[src/rtl/fft_pkg.sv]
// Shared types and address generation for the radix-2 in-place FFT butterfly scheduler.
package fft_pkg;

  localparam int MAX_LOG2N = 10;

  typedef enum logic [1:0] {
    IDLE  = 2'd0,
    ISSUE = 2'd1,
    DRAIN = 2'd2,
    DONE  = 2'd3
  } state_t;

  typedef struct packed {
    logic [MAX_LOG2N-1:0] addr0;
    logic [MAX_LOG2N-1:0] addr1;
    logic [MAX_LOG2N-2:0] tw;
  } addr_set_t;

  // Butterfly k of stage s pairs addr0 with addr0+half; twiddle stride shrinks as s grows.
  function automatic addr_set_t fft_addr(input int s, input int k, input int log2n);
    int half;
    int pos;
    int grp;
    int a0;
    addr_set_t r;
    half    = 1 << s;
    pos     = k & (half - 1);
    grp     = k >> s;
    a0      = (grp << (s + 1)) | pos;
    r.addr0 = MAX_LOG2N'(a0);
    r.addr1 = MAX_LOG2N'(a0 + half);
    r.tw    = (MAX_LOG2N-1)'(pos << (log2n - 1 - s));
    return r;
  endfunction

endpackage

[src/rtl/fft_wb_delay.sv]
// Enable-gated shift register that turns issued read pairs into write-back pairs
// exactly DEPTH advancing cycles later.
module fft_wb_delay #(
  parameter int DEPTH = 2,
  parameter int AW    = 4
) (
  input  logic          clk,
  input  logic          rst_n,
  input  logic          en,
  input  logic          clr,
  input  logic          push_valid,
  input  logic [AW-1:0] push_addr0,
  input  logic [AW-1:0] push_addr1,
  output logic          wb_valid,
  output logic [AW-1:0] wb_addr0,
  output logic [AW-1:0] wb_addr1
);

  typedef struct packed {
    logic          valid;
    logic [AW-1:0] addr0;
    logic [AW-1:0] addr1;
  } wb_t;

  wb_t line_q [DEPTH];

  // NOTE: every tap is reset (not just valid) so write addresses read 0 while idle.
  always_ff @(posedge clk or negedge rst_n) begin
    if (!rst_n) begin
      for (int i = 0; i < DEPTH; i++) line_q[i] <= '0;
    end else if (en) begin
      if (clr) begin
        for (int i = 0; i < DEPTH; i++) line_q[i] <= '0;
      end else begin
        line_q[0] <= '{valid: push_valid, addr0: push_addr0, addr1: push_addr1};
        for (int i = 1; i < DEPTH; i++) line_q[i] <= line_q[i-1];
      end
    end
  end

  assign wb_valid = line_q[DEPTH-1].valid;
  assign wb_addr0 = line_q[DEPTH-1].addr0;
  assign wb_addr1 = line_q[DEPTH-1].addr1;

endmodule

[src/rtl/fft_bf_scheduler.sv]
// Stage/butterfly sequencer for an in-place radix-2 N-point FFT memory.
// Optional macro FFT_SCHED_ABORT_EN adds an abort input that cancels a transform.
module fft_bf_scheduler
  import fft_pkg::*;
#(
  parameter int LOG2N      = 4,
  parameter int BF_LATENCY = 2
) (
  input  logic                       clk,
  input  logic                       rst_n,
  input  logic                       en,
  input  logic                       start,
`ifdef FFT_SCHED_ABORT_EN
  input  logic                       abort,
`endif
  output logic                       busy,
  output logic                       done,
  output logic [$clog2(LOG2N)-1:0]   stage,
  output logic                       rd_valid,
  output logic [LOG2N-1:0]           rd_addr0,
  output logic [LOG2N-1:0]           rd_addr1,
  output logic [LOG2N-2:0]           tw_idx,
  output logic                       wr_valid,
  output logic [LOG2N-1:0]           wr_addr0,
  output logic [LOG2N-1:0]           wr_addr1
);

  localparam int SW = $clog2(LOG2N);
  localparam int KW = LOG2N - 1;
  localparam int DW = 4;

  localparam logic [SW-1:0] S_LAST = SW'(LOG2N - 1);
  localparam logic [KW-1:0] K_LAST = '1;
  localparam logic [DW-1:0] D_LAST = DW'(BF_LATENCY - 1);

  state_t        state_q, state_d;
  logic [SW-1:0] s_q, s_d;
  logic [KW-1:0] k_q, k_d;
  logic [DW-1:0] d_q, d_d;
  logic          clr;
  addr_set_t     ag;

`ifdef FFT_SCHED_ABORT_EN
  assign clr = abort;
`else
  assign clr = 1'b0;
`endif

  // NOTE: state registers use non-blocking assignments so all of them update together.
  always_ff @(posedge clk or negedge rst_n) begin
    if (!rst_n) begin
      state_q <= IDLE;
      s_q     <= '0;
      k_q     <= '0;
      d_q     <= '0;
    end else if (en) begin
      state_q <= state_d;
      s_q     <= s_d;
      k_q     <= k_d;
      d_q     <= d_d;
    end
  end

  // NOTE: every next-state signal gets a default first, so no path infers a latch.
  always_comb begin
    state_d = state_q;
    s_d     = s_q;
    k_d     = k_q;
    d_d     = d_q;
    unique case (state_q)
      IDLE: begin
        if (start) begin
          state_d = ISSUE;
          s_d     = '0;
          k_d     = '0;
        end
      end
      ISSUE: begin
        if (k_q == K_LAST) begin
          state_d = DRAIN;
          d_d     = '0;
        end else begin
          k_d = k_q + KW'(1);
        end
      end
      DRAIN: begin
        if (d_q == D_LAST) begin
          if (s_q == S_LAST) begin
            state_d = DONE;
          end else begin
            state_d = ISSUE;
            s_d     = s_q + SW'(1);
            k_d     = '0;
          end
        end else begin
          d_d = d_q + DW'(1);
        end
      end
      DONE: begin
        state_d = IDLE;
        s_d     = '0;
      end
    endcase
    // Abort overrides everything, including a simultaneous start.
    if (clr) begin
      state_d = IDLE;
      s_d     = '0;
      k_d     = '0;
      d_d     = '0;
    end
  end

  always_comb ag = fft_addr(int'(s_q), int'(k_q), LOG2N);

  assign busy     = (state_q == ISSUE) || (state_q == DRAIN);
  assign done     = (state_q == DONE);
  assign stage    = s_q;
  assign rd_valid = (state_q == ISSUE);
  assign rd_addr0 = rd_valid ? ag.addr0[LOG2N-1:0] : '0;
  assign rd_addr1 = rd_valid ? ag.addr1[LOG2N-1:0] : '0;
  assign tw_idx   = rd_valid ? ag.tw[LOG2N-2:0]    : '0;

  fft_wb_delay #(
    .DEPTH (BF_LATENCY),
    .AW    (LOG2N)
  ) u_wb_delay (
    .clk        (clk),
    .rst_n      (rst_n),
    .en         (en),
    .clr        (clr),
    .push_valid (rd_valid),
    .push_addr0 (rd_addr0),
    .push_addr1 (rd_addr1),
    .wb_valid   (wr_valid),
    .wb_addr0   (wr_addr0),
    .wb_addr1   (wr_addr1)
  );

endmodule

[config.mk]
export PLATFORM = ihp-sg13g2
export DESIGN_NAME = fft_bf_scheduler
export DESIGN_NICKNAME = d
export VERILOG_FILES = /design/src/rtl/fft_pkg.sv /design/src/rtl/fft_wb_delay.sv /design/src/rtl/fft_bf_scheduler.sv
export SDC_FILE = /design/constraint.sdc
export NUM_CORES = 1
export LEC_CHECK = 0
export ABC_AREA = 1
export BUFFER_PORTS_ARGS = -buffer_cell sg13g2_buf_2
export CORE_MARGIN = 17
export CORE_UTILIZATION = 30
export CTS_CLUSTER_SIZE = 5
export DETAILED_ROUTE_END_ITERATION = 10
export PLACE_DENSITY_LB_ADDON = 0.08
export SLEW_MARGIN = 20
export SYNTH_ARGS = -nofsm -noshare
export SYNTH_HDL_FRONTEND = slang
export SYNTH_SLANG_ARGS = --single-unit
[constraint.sdc]
create_clock -name clk -period 0.8 [get_ports clk]
set_input_delay 0.04 -clock clk [delete_from_list [all_inputs] [get_ports clk]]
set_output_delay 0.04 -clock clk [all_outputs]
set_load 0.05 [all_outputs]
==> results.yml, run 1 <==
status:
  run_status: "finished, violations left"
  violations: "negative setup slack"
cts:
  cts_buffers: 9
  postCtsHoldBufs: 0
  clk_pin_slew_ns: 0.04
  clockRootBuffer: "buf_4"
  numClockSinks: 29
  cts_tree: "done"
  clkLatencyLatePin_ns: 0.22
  cts_buffer_depth: 2
  h-tree-depth: 3
worst_setup_path:
  critPathKind: "flop to output port"
  cp-end-kind: "output port"
  cp_common_cell: "buf_8"
  cp.arrival_ns: 0.98
  crit_path_max_fanout: 6
  cp_slowest_stage_delay_ns: 0.20
  startpoint_type: "flop"
  crit_chain: "inv_4 > nor2_2 > buf_8 > inv_4 > buf_8 > nor3_2 > buf_8"
  critPathTopFamily: "buffers and inverters"
  slowest_stage: "dfrbpq_2"
  crit_buf_inv: 5
  required_ns: 0.76
timing:
  max_freq_ghz: 0.980
  fin_crit_sh_pct: 128
  rsz0062_at_grt: "true"
  drv_fanout: 0
  hold_viol_final: 0
  report.final.setup_viol: 30
  skew_ns: 0.00831
  drv_slew: 0
  post-route-min-period_ns: 1.02
  worst_slack_ns: -0.221
  worstMarginPinSlew_ns: 0.199
  slew_headroom_pct: 92.1
synthesis:
  synth_cells: 192
  yosysWarnings: 1
  synthXorXnorAreaFrac_pct: 0.504
  ys_ff_latch: 29
  seq_area_frac_synth_pct: 49.3
  syn_nets: 196
  synth.avg_cell_area_um2: 15.0
  synth_comb_area_leader: "simple AND/OR/NAND/NOR gates"
  synth_compound_area_share_pct: 4.85
  synthMuxAreaShare_pct: 7.56
  netlist_area_um2: 2880
  synth.distinct_cells: 20
  synthSimpleGateAreaFrac_pct: 28.7
route:
  wl_metal3_um: 2660
  antenna_left: 0
  metal4_length_um: 96
  firstDrtPassIters: 4
  vias: 1495
  initialDrtViolationCount: 97
  routed_wirelength_um: 6070
  highest_layer: "Metal4"
  via_per_inst: 5.28
  post_drt_wl_per_cell_um: 21.4
  wl_metal2_um: 3310
  drc: 0
power_and_ir_drop:
  total_power_uw: 6680
  p_switching_uw: 2220
  combinationalPowerShare_pct: 47.8
  intPower_uw: 4460
  clkPwrFrac_pct: 12.8
  p_seq_share_pct: 39.4
  ir_drop_v: 0.00980
  swShare_pct: 33.2
  power_density_nw_per_um2: 1610
  cellLeakagePower_uw: 0.344
finish:
  stdcell_count: 283
  num-nets-final: 282
  fin_util_pct: 45.1
  synthToLayoutAreaGrowth_pct: 44.1
  n_antenna_cell: 0
  layout-drive-gt1-share_pct: 39.2
  layout_commonest_cell: "buf_1"
  final_cell_mix: "41 x buf_1, 32 x nand2_1, 25 x dfrbpq_1, 25 x buf_2, 24 x buf_8"
  final_area_um2: 4150
floorplanning:
  row_count: 25
  core_area_um2: 9210
  dieArea_um2: 17400
  well_tap_count: 0
  initial_core_util_pct: 31.3
  die_w_um: 132
  io_pins: 29
  die_h_um: 132
worst_hold_path:
  hold_path_class: "primary input to async pin"
global_routing:
  grtUsageTotal_pct: 5.09
  grt_first_pass_wirelength_um: 9670
  grt_pass1_vias: 1543
  grt_max_degree: 9
  globalRouteOverflowTotal: 0
  antenna_found_initial: 0
run:
  drv_cap: 0
placed_design:
  place.gp.congestion: 0.472
  dp_hpwl_um: 4530
  dp.cells: 249
  dp_slack_ns: -0.114
  io_buffers: 28
  place_area_um2: 3390
[power by group through the flow]
stage	Combinational (µW)	Clock, µW	Sequential, µW
final	3190	856	2630
after global routing	3430	953	2650
after CTS	2980	887	2630
after detailed placement	2240	0	2650
after global placement	2230	0	2640
after floorplan	1370	0	2760
[final cells by class]
cell class	count	area [µm²]
clock buffers	13	160
clock inverters	3	16.3
fillers	581	5060
inverters	19	132
multi-input cells	131	1320
flip-flops and latches	29	1430
repair buffers	88	1090
[kinds of logic (layout without fill, tap and decap cells)]
family | count (synthesis) | count (layout)
mux | 12 | 12
xor+xnor | 1 | 1
compound gates | 15 | 15
buf+inv | 32 | 123
flops | 29 | 29
simple gates | 103 | 103
[metrics by stage]
stage               hold slack [ns]  setup TNS, ns
floorplan                     0.137          -2.47
global placement              0.282         -0.621
detailed placement            0.288         -0.943
CTS                          0.0654          -4.19
global route                 0.0525          -6.20
finish                       0.0588          -3.91
[sequential cells by signal (all words and copies together) (netlist names)]
signal,count
d_q,4
stage,2
u_wb_delay.wb_addr1,4
u_wb_delay.line_q,9
u_wb_delay.wb_addr0,4
k_q,3
u_wb_delay.wb_valid,1
state_q,2
[cell usage after synthesis]
cell type,number,area share [%]
a21oi_1,12,3.8
nand2_2,6,2.3
o21ai_1,2,0.63
inv_2,1,0.25
nor2_1,21,5.3
nand3_1,17,5.4
and2_1,1,0.32
a21o_1,1,0.44
inv_1,16,3.0
nor2_2,3,1.1
buf_8,3,2.5
nor2b_1,1,0.32
xnor2_1,1,0.50
nand2_1,48,12
mux2_1,12,7.6
dfrbpq_1,29,49
inv_4,2,0.76
buf_1,9,2.3
buf_2,1,0.32
nor3_1,6,1.9
[metal layers]
layer,up-vias,track usage (%)
Metal3,32,8.17
Metal4,0,0
Metal1,806,-
Metal2,657,12.7
Metal5,-,0
[repair_timing]
item	4_1_cts	5_1_grt
setup buffers	15	9
pin swaps	9	13
setup endpoints to repair	32	34
gates resized for setup	53	27
[path summary, 6_finish.rpt]
check | start | to | slack, ns | depth (start not counted)
max reg2reg | state_q[0]$_DFFE_PN0P_ | state_q[0]$_DFFE_PN0P_ | -0.13 | 8
max in group asynchronous | rst_n | d_q[0]$_DFFE_PN0P_ | 0.53 | 2
max | state_q[0]$_DFFE_PN0P_ | rd_addr0[3] | -0.22 | 7
min in group clk | en | stage[0]$_DFFE_PN0P_ | 0.14 | 5
min reg2reg | u_wb_delay.line_q[9]$_DFFE_PN0P_ | u_wb_delay.line_q[9]$_DFFE_PN0P_ | 0.30 | 2
min | rst_n | d_q[3]$_DFFE_PN0P_ | 0.06 | 1
Power figures use the tool's default switching activity.
==> inputs of run 2 (changes only) <==
--- a/config.mk
+++ b/config.mk
@@ -7,11 +7,13 @@
 export LEC_CHECK = 0
 export ABC_AREA = 1
 export BUFFER_PORTS_ARGS = -buffer_cell sg13g2_buf_2
+export CAP_MARGIN = 20
 export CORE_MARGIN = 17
 export CORE_UTILIZATION = 30
 export CTS_CLUSTER_SIZE = 5
 export DETAILED_ROUTE_END_ITERATION = 10
 export PLACE_DENSITY_LB_ADDON = 0.08
+export SETUP_SLACK_MARGIN = 0.5
 export SLEW_MARGIN = 20
 export SYNTH_ARGS = -nofsm -noshare
 export SYNTH_HDL_FRONTEND = slang
==> results.yml, run 2 (synthesized netlist as in run 1, its figures left out) <==
floorplanning:
  dieArea_um2: 17400
  core_area_um2: 9210
  well_tap_count: 0
  die_h_um: 132
  initial_core_util_pct: 31.3
  die_w_um: 132
  io_pins: 29
  row_count: 25
global_routing:
  grt_max_degree: 9
  grtUsageTotal_pct: 5.27
  antenna_found_initial: 0
  grt_pass1_vias: 1661
  globalRouteOverflowTotal: 0
  grt_first_pass_wirelength_um: 10000
worst_setup_path:
  crit_path_max_fanout: 5
  critPathKind: "flop to output port"
  r2r-start: "state_q[0]$_DFFE_PN0P_"
  r2r_cells: 9
  cp-end-kind: "output port"
  r2r_slack_ns: -0.22
  cp.arrival_ns: 1.03
  startpoint_type: "flop"
  r2r_end: "u_wb_delay.line_q[12]$_DFFE_PN0P_"
  required_ns: 0.76
status:
  run_status: "finished, violations left"
  violations: "negative setup slack"
power_and_ir_drop:
  p_switching_uw: 2350
  swShare_pct: 32.0
  combinationalPowerShare_pct: 52.2
  power_density_nw_per_um2: 1560
  total_power_uw: 7340
  clkPwrFrac_pct: 11.4
  p_seq_share_pct: 36.4
  intPower_uw: 4990
  ir_drop_v: 0.0199
  cellLeakagePower_uw: 0.328
cts:
  numClockSinks: 29
  cts_tree: "done"
  cts_buffers: 9
  clockRootBuffer: "buf_4"
  clk_pin_slew_ns: 0.04
  clkLatencyLatePin_ns: 0.23
  cts_buffer_depth: 2
  h-tree-depth: 3
route:
  antenna_left: 0
  firstDrtPassIters: 4
  initialDrtViolationCount: 72
  via_per_inst: 5.10
  routed_wirelength_um: 6530
  post_drt_wl_per_cell_um: 21.1
  drc: 0
  vias: 1580
timing:
  max_freq_ghz: 0.931
  skew_ns: 0.00698
  worst_slack_ns: -0.274
  rsz0062_at_grt: "true"
  hold_viol_final: 0
  fin_crit_sh_pct: 134
  worstMarginPinSlew_ns: 0.146
  drv_fanout: 0
  report.final.setup_viol: 35
  post-route-min-period_ns: 1.07
  drv_slew: 0
  slew_headroom_pct: 94.2
finish:
  layout_commonest_cell: "buf_1"
  num-nets-final: 311
  n_antenna_cell: 0
  stdcell_count: 310
  largest_reg_flops: 9
  synthToLayoutAreaGrowth_pct: 63.0
  layout-drive-gt1-share_pct: 44.8
  final_cell_mix: "59 x buf_1, 34 x buf_8, 28 x nand2_1"
  regMostFlops: "u_wb_delay.line_q"
worst_hold_path:
  hold_path_class: "primary input to async pin"
placed_design:
  place.gp.congestion: 0.485
  dp_hpwl_um: 4520
  dp.cells: 253
  io_buffers: 28
run:
  drv_cap: 0
run 2: cell types whose count changed in the layout (fill, tap and decap cells not counted), sizes merged:
cell,before,now
buf,101,128
run 2: final cells by class:
class	count	area, µm²
Clock buffer	11	145
Clock inverter	3	16.3
Fill cell	526	4510
Inverter	19	136
Multi-Input combinational cell	131	1340
Sequential cell	29	1450
Timing Repair Buffer	117	1610
run 2: power groups by stage:
stage,Clock (µW),Combinational (µW),Sequential [µW]
6_report,834,3830,2670
5_1_grt,931,4100,2700
4_1_cts,865,3340,2660
3_5_place_dp,0,2200,2670
3_3_place_gp,0,2200,2670
2_1_floorplan,0,1540,2790
run 2: metal layers:
| metal | part of all wire [%] | global-route usage [%] | routed length [µm] | vias up |
|---|---|---|---|---|
| Metal1 | - | - | - | 868 |
| Metal2 | 56 | 13.5 | 3680 | 683 |
| Metal3 | 41 | 8.25 | 2680 | 29 |
| Metal4 | 2.5 | 0 | 161 | 0 |
| Metal5 | 0 | 0 | 0 | - |
run 2: worst max path at each step:
stage                           start                                 to  slack, ns  cells past startpoint
6_report       state_q[0]$_DFFE_PN0P_                          tw_idx[1]      -0.27                      8
5_1_grt        state_q[0]$_DFFE_PN0P_                          tw_idx[1]      -0.34                      8
4_1_cts        state_q[0]$_DFFE_PN0P_                          tw_idx[2]      -0.28                      5
3_5_place_dp   state_q[0]$_DFFE_PN0P_                 k_q[2]$_DFFE_PN0P_      -0.12                      8
3_3_place_gp   state_q[0]$_DFFE_PN0P_                 k_q[1]$_DFFE_PN0P_      -0.14                      8
2_1_floorplan  state_q[0]$_DFFE_PN0P_  u_wb_delay.line_q[10]$_DFFE_PN0P_      -0.28                      7
run 2: worst max-delay path: stages (launching register included):
cell      delay [ns]
dfrbpq_2        0.20
inv_4           0.03
nor2_2          0.10
buf_1           0.11
buf_2           0.08
buf_8           0.07
nand2_2         0.04
a21oi_2         0.07
buf_8           0.10
run 2: stage by stage:
stage	TNS [ns]	instance area, µm²	worst slack (ns)	hold slack, ns	utilization (%)
3_3_place_gp	-1.09	3440	-0.144	0.283	37.4
3_5_place_dp	-1.46	3440	-0.125	0.288	37.4
6_report	-5.98	4690	-0.274	0.0647	51.0
2_1_floorplan	-2.44	3180	-0.278	0.137	-
4_1_cts	-5.03	4430	-0.280	0.0647	48.1
5_1_grt	-8.31	4690	-0.344	0.0556	51.0
run 2: repair_timing:
item,CTS,global route
hold buffers,0,0
endpoints found under the setup margin,67,54
hold endpoints to repair,0,0
pin swaps,16,12
gates resized for setup,84,34
setup buffers,32,11
